[config.mk]
export PLATFORM = asap7
export DESIGN_NAME = ask_demodulation
export DESIGN_NICKNAME = d
export VERILOG_FILES = /design/src/rtl/ask_pkg.sv /design/src/rtl/ask_symbol_integrator.sv /design/src/rtl/ask_demodulation.sv
export SDC_FILE = /design/constraint.sdc
export NUM_CORES = 1
export LEC_CHECK = 0
export BUFFER_PORTS_ARGS = -buffer_cell BUFx2_ASAP7_75t_R
export CORE_UTILIZATION = 55
export CORNER = TC
export CTS_BUF_LIST = BUFx4_ASAP7_75t_R BUFx8_ASAP7_75t_R
export CTS_CLUSTER_DIAMETER = 20
export DETAILED_ROUTE_END_ITERATION = 10
export HOLD_SLACK_MARGIN = 12.0
export PLACE_DENSITY = 0.75
export RECOVER_POWER = 50
export SLEW_MARGIN = 15
export SYNTH_ARGS = -nofsm -noshare
export SYNTH_HDL_FRONTEND = slang
export SYNTH_SLANG_ARGS = --single-unit
[constraint.sdc]
# times in ps, capacitances in fF
create_clock -name clk -period 1060 [get_ports clk]
set_input_delay 159 -clock clk [delete_from_list [all_inputs] [get_ports clk]]
set_output_delay 159 -clock clk [all_outputs]
set_load 5 [all_outputs]
[src/rtl/ask_pkg.sv]
// Shared types, defaults and width helper for the ASK demodulator.
package ask_pkg;

    localparam logic [15:0] MID_DEFAULT      = 16'h2710;
    localparam int          SYM_LOG2_DEFAULT = 9;

    typedef enum logic {
        IDLE,
        INTEG
    } state_t;

    // Wide enough for 2^sym_log2 full-scale 16-bit magnitudes.
    function automatic int acc_w(input int sym_log2);
        return 16 + sym_log2;
    endfunction

endpackage

[src/rtl/ask_symbol_integrator.sv]
// Rectifies samples about the idle midpoint and integrates them over one symbol;
// flags the last sample of each symbol and exposes the running sum including it.
module ask_symbol_integrator
    import ask_pkg::*;
#(
    parameter logic [15:0] MID      = MID_DEFAULT,
    parameter int          SYM_LOG2 = SYM_LOG2_DEFAULT,
    parameter int          ACC_W    = acc_w(SYM_LOG2)
) (
    input  logic             clk,
    input  logic             reset,
    input  logic             run,
    input  logic [15:0]      din,
    output logic [ACC_W-1:0] sum,
    output logic             sym_end
);

    logic [15:0]         mag;
    logic [ACC_W-1:0]    acc;
    logic [SYM_LOG2-1:0] cnt;

    assign mag     = (din >= MID) ? din - MID : MID - din;
    assign sum     = acc + ACC_W'(mag);
    assign sym_end = run && (cnt == '1);

    // The last sample closes the old symbol; the next cycle starts a fresh one.
    always_ff @(posedge clk) begin
        if (reset || !run || sym_end) begin
            acc <= '0;
            cnt <= '0;
        end else begin
            acc <= sum;
            cnt <= cnt + SYM_LOG2'(1);
        end
    end

endmodule

[src/rtl/ask_demodulation.sv]
// Non-coherent ASK demodulator: integrates rectified energy per symbol and slices it.
// Define ASK_DEMOD_AUTOTHR_EN for a threshold that tracks the last 1/0 energies.
module ask_demodulation
    import ask_pkg::*;
#(
    parameter logic [15:0] MID      = MID_DEFAULT,
    parameter int          SYM_LOG2 = SYM_LOG2_DEFAULT,
    parameter int unsigned THRESH   = 1_000_000,
    parameter int          ACC_W    = acc_w(SYM_LOG2)
) (
    input  logic             clk,
    input  logic             reset,
    input  logic             enable,
    input  logic [15:0]      din,
    output logic             dout,
    output logic             dout_valid,
    output logic [ACC_W-1:0] energy
);

    localparam logic [ACC_W-1:0] THR_INIT = ACC_W'(THRESH);

    state_t           state, state_nxt;
    logic             run;
    logic [ACC_W-1:0] sum;
    logic             sym_end;
    logic [ACC_W-1:0] thr;
    logic             decide;

    ask_symbol_integrator #(
        .MID      (MID),
        .SYM_LOG2 (SYM_LOG2),
        .ACC_W    (ACC_W)
    ) u_integrator (
        .clk     (clk),
        .reset   (reset),
        .run     (run),
        .din     (din),
        .sum     (sum),
        .sym_end (sym_end)
    );

    // NOTE: sequential state uses non-blocking assignments so every register samples pre-edge values.
    always_ff @(posedge clk) begin
        if (reset) state <= IDLE;
        else       state <= state_nxt;
    end

    // NOTE: every always_comb output gets a default first so no latch can be inferred.
    always_comb begin
        state_nxt = state;
        case (state)
            IDLE:    if (enable)  state_nxt = INTEG;
            INTEG:   if (!enable) state_nxt = IDLE;
            default: state_nxt = IDLE;
        endcase
    end

    // The first enabled cycle in IDLE already carries sample 0 of the symbol.
    always_comb begin
        run = 1'b0;
        case (state)
            IDLE:    run = enable;
            INTEG:   run = enable;
            default: run = 1'b0;
        endcase
    end

    assign decide = sum > thr;

    always_ff @(posedge clk) begin
        if (reset) begin
            dout       <= 1'b0;
            dout_valid <= 1'b0;
            energy     <= '0;
        end else begin
            dout_valid <= sym_end;
            if (sym_end) begin
                energy <= sum;
                dout   <= decide;
            end
        end
    end

`ifdef ASK_DEMOD_AUTOTHR_EN
    logic [ACC_W-1:0] e1, e0, e1_nxt, e0_nxt;
    logic [ACC_W:0]   thr_sum;

    // New threshold is the midpoint of the freshly updated 1/0 energy pair.
    always_comb begin
        e1_nxt = e1;
        e0_nxt = e0;
        if (decide) e1_nxt = sum;
        else        e0_nxt = sum;
        thr_sum = {1'b0, e1_nxt} + {1'b0, e0_nxt};
    end

    always_ff @(posedge clk) begin
        if (reset) begin
            e1  <= THR_INIT;
            e0  <= THR_INIT;
            thr <= THR_INIT;
        end else if (sym_end) begin
            e1  <= e1_nxt;
            e0  <= e0_nxt;
            thr <= thr_sum[ACC_W:1];
        end
    end
`else
    assign thr = THR_INIT;
`endif

endmodule

==> results.json, run 1 <==
{
  "viasPerCell": 7.55,
  "internal_power_uw": 131,
  "n_antenna_cell": 0,
  "synth_simple_gate_area_frac": 0.309,
  "min_path_type": "flop to flop",
  "rows": 42,
  "setup_tns_ps": 0,
  "syn_nets": 628,
  "cp_max_fo": 21,
  "maxCapViolCount": 0,
  "die_y_um": 13.7,
  "cp.required_ps": 1107,
  "cp_cell_sequence": "BUFx2 -> OR4x1 -> AOI211x1 -> BUFx2 -> AO32x1 -> NAND2x1 -> AO221x1 -> AO21x1 -> AOI211x1 -> OR4x1 -> AND4x1 -> OR5x1 -> AOI221x1 -> OA31x2",
  "reg2reg_depth": 12,
  "pwr-share-comb": 0.395,
  "drt-total-wl_mm": 1.40,
  "h-tree-depth": 3,
  "critPathTopFamily": "compound AO/OA/AOI/OAI gates",
  "cp.arrival_ps": 783,
  "synth_comb_area_leader": "simple AND/OR/NAND/NOR gates",
  "path_buf_inv": 2,
  "cts_sinks": 61,
  "gp_routability_congestion": 0.572,
  "r2r_setup_slack_ps": 565,
  "ios": 46,
  "wl_per_cell_um": 1.93,
  "grt_setup_unrepaired": "no",
  "power_density_nw_per_um2": 2510,
  "hold_depth": 2,
  "fin_crit_ps": 736,
  "cts.repair.resized": 0,
  "hold_viol": 0,
  "peakVddDrop_mv": 0.930,
  "cts_setup_buffers": 0,
  "synth_compound_area_frac": 0.256,
  "synth-seq-cells": 61,
  "insertion_delay_ps": 61,
  "grt_max_degree": 35,
  "synth.avg_cell_area_um2": 0.123,
  "yosysWarnings": 1,
  "relSlewSlack": 0.297,
  "synth-xor-area-share": 0.119,
  "synth.distinct_cells": 47,
  "outcome": "complete, no violations",
  "ant_nets": 0,
  "hold_buffers": 0,
  "worst_pin_slew_ps": 225,
  "drtIter0Drc": 106,
  "finalCritPeriodShare": 0.695,
  "path_clk_slew_ps": 19,
  "worst_r2r_endpoint": "dout",
  "drcViolationCount": 0,
  "ys_async_sr_fraction": 0,
  "path_class": "input port to flop",
  "cp-end-kind": "flop",
  "num-fill-cells": 724,
  "die_width_um": 13.7,
  "multi_input_area_um2": 51.9,
  "overflow": 0,
  "sw_frac_of_total": 0.339,
  "max_stage_delay_ps": 123,
  "grt_pass1_vias": 4903,
  "p_sw_uw": 67.5,
  "design_area_um2": 79.3,
  "cts_buffer_depth": 2,
  "ys.flop_type": "DFFHQNx1",
  "synth_area_um2": 74.8,
  "drt-pass1-iter-count": 4,
  "grtUsageTotal": 0.0937,
  "cts_inserted_buffers": 9,
  "max_freq_ghz": 1.36,
  "synthToLayoutAreaGrowth_pct": 6.02,
  "finalMaxSlewViolations": 0,
  "setup_violations": 0,
  "synthAdderAreaFrac": 0.00974,
  "netlist_instances": 608,
  "place_area_um2": 77.9,
  "leakagePower_uw": 0.0694,
  "p_seq_frac": 0.377,
  "dieArea_um2": 187,
  "p_clk_frac": 0.228,
  "grt_pass1_wl_mm": 2.26,
  "rr_startpoint": "u_integrator.acc[4]",
  "slowest_stage": "AOI211x1",
  "cts_tree": "done",
  "yosysSeqAreaShare": 0.238,
  "min_to": "u_integrator.cnt[5]",
  "seqCellArea_um2": 17.8,
  "initial_core_util": 0.568,
  "core_area_um2": 132,
  "drive_above_1_share": 0.385,
  "hold_start": "u_integrator.cnt[5]",
  "startpoint_type": "input port",
  "dp_hpwl_mm": 1.10,
  "worst_clock_skew_ps": 4.04,
  "nets": 654,
  "vias": 5443,
  "port_buffers": 45,
  "cts_root_buf": "BUFx4"
}
## metal layers
layer	routed length, um	GRT usage
M4	110	0.0226
M7	0	0
M2	582	0.224
M6	0	0
M3	675	0.186
M5	26	0.0214
## worst min-delay path, delay by kind of cell (launching register included)
kind | cells | cell delay (ps)
flip-flops | 1 | 55
AND/OR/NAND/NOR | 2 | 27
## state kept, by name (all words and copies together) (netlist names)
register	count
energy	25
u_integrator.acc	25
u_integrator.cnt	9
dout	1
dout_valid	1
## Yosys cell counts (all sizes together), types with 21 or more instances
cell type / n / share of area
INV: 52 / 0.030
XNOR2: 37 / 0.080
OR3: 40 / 0.047
OR4: 21 / 0.029
AO21: 38 / 0.045
AND2: 43 / 0.050
NAND2: 45 / 0.053
AND3: 23 / 0.027
OA211: 35 / 0.055
DFFHQN: 61 / 0.24
BUF: 32 / 0.037
NOR2: 33 / 0.039
## placed cells by master, fill, tap and decap left out, drive strengths merged
master  Yosys  final
OA33        1      1
AND4       13     13
AOI211     13     13
OA31        2      2
OR2        20     20
AOI221      2      2
DFFHQN     61     61
OAI21       7      7
AOI22       2      2
AND3       23     23
FA          1      1
OR4        21     21
XNOR2      37     37
AO32        6      6
AOI21      17     17
OR3        40     40
AO22        2      2
AO31        2      2
AND5        4      4
MAJ         4      4
NOR3        3      3
NAND3       4      4
INV        52     54
NAND2      45     45
OA21       12     12
OAI22       1      1
XOR2       18     18
AO33        1      1
BUF        32     59
AO211       8      8
AND2       43     43
OA211      35     35
NOR2       33     33
AO221       3      3
OA22        1      1
OR5         1      1
AO21       38     38
## how the worst max path moves through the flow
| stage | startpoint | depth (start not counted) | to |
|---|---|---|---|
| finish | din[4] | 14 | dout |
| global route | din[4] | 14 | dout |
| CTS | din[4] | 14 | dout |
| detailed placement | din[4] | 14 | dout |
| global placement | din[4] | 14 | dout |
| floorplan | din[5] | 16 | dout |
## power groups by stage
stage	clock network (uW)	registers (uW)	logic, uW
3_5_place_dp	0	77.5	78.4
6_report	45.2	75.0	78.6
3_3_place_gp	0	77.5	77.5
4_1_cts	46.0	74.9	78.5
5_1_grt	48.1	75.0	81.9
2_1_floorplan	0	76.2	72.6
## cells by family (layout without fill, tap and decap cells)
| family | after synthesis | after routing |
|---|---|---|
| adders and majority gates | 5 | 5 |
| and+or+nand+nor | 250 | 250 |
| xor gates and xnor gates | 55 | 55 |
| AOI/OAI and AO/OA | 153 | 153 |
| DFF | 61 | 61 |
| buffers and inverters | 84 | 113 |
## through the flow
step	worst slack, ps	cells	power, uW	utilization	hold WS [ps]
after CTS	358	721	199	0.603	67.3
after global routing	302	721	205	0.602	68.8
after floorplan	383	608	149	-	63.5
after global placement	298	707	155	0.592	64.9
after detailed placement	289	707	156	0.592	67.0
final	324	721	199	0.602	66.9
## area by class of cell
cell class,count,area share
repair buffers,47,0.0434
flip-flops and latches,61,0.224
inverters,52,0.0287
well taps,84,0.0309
clock inverters,2,0.00165
multi-input cells,463,0.655
clock buffers,12,0.0164
Power figures use the tool's default switching activity.
==> inputs of run 2 (changes only) <==
- clock period: 1060 -> 750 ps (I/O delays scaled with it)
==> results.json, run 2 (synthesis gave the netlist of run 1 again) <==
{
  "cts_tree": "done",
  "leakagePower_uw": 0.0695,
  "cts.repair.resized": 0,
  "path_clk_slew_ps": 20,
  "grtUsageTotal": 0.0945,
  "p_seq_frac": 0.373,
  "internal_power_uw": 186,
  "fin_hold_ws_ps": 65.8,
  "worst_clock_skew_ps": 4.70,
  "drt-pass1-iter-count": 4,
  "wl_per_cell_um": 1.95,
  "drive_above_1_share": 0.386,
  "slowest_stage": "OR4x1",
  "n_antenna_cell": 0,
  "cts_root_buf": "BUFx4",
  "core_area_um2": 132,
  "port_buffers": 45,
  "maxCapViolCount": 0,
  "dieArea_um2": 187,
  "worst_pin_slew_ps": 141,
  "die_y_um": 13.7,
  "design_area_um2": 79.4,
  "finalCritPeriodShare": 0.852,
  "power_density_nw_per_um2": 3570,
  "nets": 654,
  "viasPerCell": 7.55,
  "finalMaxSlewViolations": 0,
  "instances_no_fill": 722,
  "rr_startpoint": "u_integrator.acc[4]",
  "cts_sinks": 61,
  "rows": 42,
  "seqCellArea_um2": 17.8,
  "cts_setup_buffers": 0,
  "grt_max_degree": 35,
  "num-fill-cells": 708,
  "final_common_cell": "DFFHQNx1",
  "cp_max_fo": 28,
  "setup.worst_path.start": "din[4]",
  "hold_buffers": 0,
  "multi_input_area_um2": 51.9,
  "setup_violations": 0,
  "min_path_type": "input port to flop",
  "final_cell_mix": "DFFHQNx1, INVx1, BUFx2",
  "cts_inserted_buffers": 9,
  "hold_start": "reset",
  "p_sw_uw": 97.7,
  "power.total_uw": 284,
  "h-tree-depth": 3,
  "die_width_um": 13.7,
  "initial_core_util": 0.568,
  "max_freq_ghz": 1.57,
  "outcome": "complete, no violations",
  "ant_nets": 0,
  "synthToLayoutAreaGrowth_pct": 6.18,
  "peakVddDrop_mv": 1.13,
  "post-place-cells": 707,
  "cts_buffer_depth": 2,
  "drcViolationCount": 0,
  "grt_pass1_wl_mm": 2.28,
  "top_regs": "energy: 25 flops, u_integrator.acc: 25 flops, u_integrator.cnt: 9 flops",
  "path_buf_inv": 2,
  "gp_routability_congestion": 0.544,
  "cp-end-kind": "flop",
  "dp_hpwl_mm": 1.10,
  "drtIter0Drc": 144,
  "drt-total-wl_mm": 1.41,
  "insertion_delay_ps": 62,
  "fin_crit_ps": 639,
  "overflow": 0,
  "cp.required_ps": 797,
  "vias": 5454,
  "setup_tns_ps": 0,
  "sw_frac_of_total": 0.344,
  "p_clk_frac": 0.236,
  "pwr-share-comb": 0.391,
  "grt_pass1_vias": 4955,
  "relSlewSlack": 0.561,
  "path_class": "input port to flop",
  "ios": 46,
  "cp.arrival_ps": 685,
  "hold_viol": 0,
  "place_area_um2": 77.9,
  "startpoint_type": "input port",
  "cp_cell_sequence": "BUFx2 -> OR4x1 -> AOI211x1 -> BUFx2 -> AND2x2 -> XNOR2x2 -> FAx1 -> OR3x1 -> NAND3x1 -> AOI21x1 -> OA211x2 -> OR4x1 -> XOR2x2 -> AO211x2 -> OA31x2",
  "max_stage_delay_ps": 81,
  "critPathTopFamily": "simple AND/OR/NAND/NOR gates",
  "grt_setup_unrepaired": "no"
}
run 2: cell types whose count changed in the layout (fill, tap and decap cells not counted):
cell / change
INVx2: +1
INVx4: +1
BUFx8: +1
BUFx4: -2
run 2: power by group through the flow:
stage	clock network (uW)	registers (uW)	logic [uW]
2_1_floorplan	0	108	103
4_1_cts	67.6	106	111
5_1_grt	70.8	106	116
3_5_place_dp	0	109	110
6_report	67.0	106	111
3_3_place_gp	0	109	109
run 2: final cells by class:
class | instances | area share
Clock buffer | 11 | 0.0160
Tap cell | 84 | 0.0308
Sequential cell | 61 | 0.224
Timing Repair Buffer | 47 | 0.0433
Multi-Input combinational cell | 463 | 0.654
Inverter | 52 | 0.0286
Clock inverter | 4 | 0.00349
run 2: through the flow:
step	worst slack, ps	utilization
4_1_cts	150	0.604
6_report	111	0.603
3_3_place_gp	91.5	0.592
2_1_floorplan	119	-
3_5_place_dp	80.3	0.592
5_1_grt	94.7	0.603
run 2: per-layer routing:
layer	GRT usage	wire length [um]	vias up
M7	0	0	-
M6	0	0	0
M5	0.0223	29	0
M4	0.0222	110	29
M3	0.188	691	274
M2	0.225	580	2960
M1	-	-	2191
run 2: final timing paths:
kind	slack [ps]	to	depth (start not counted)
setup / recovery	111	dout	15
hold / removal	66	energy[19]	2
setup reg to reg	248	dout	12
hold reg to reg	67	u_integrator.cnt[7]	2
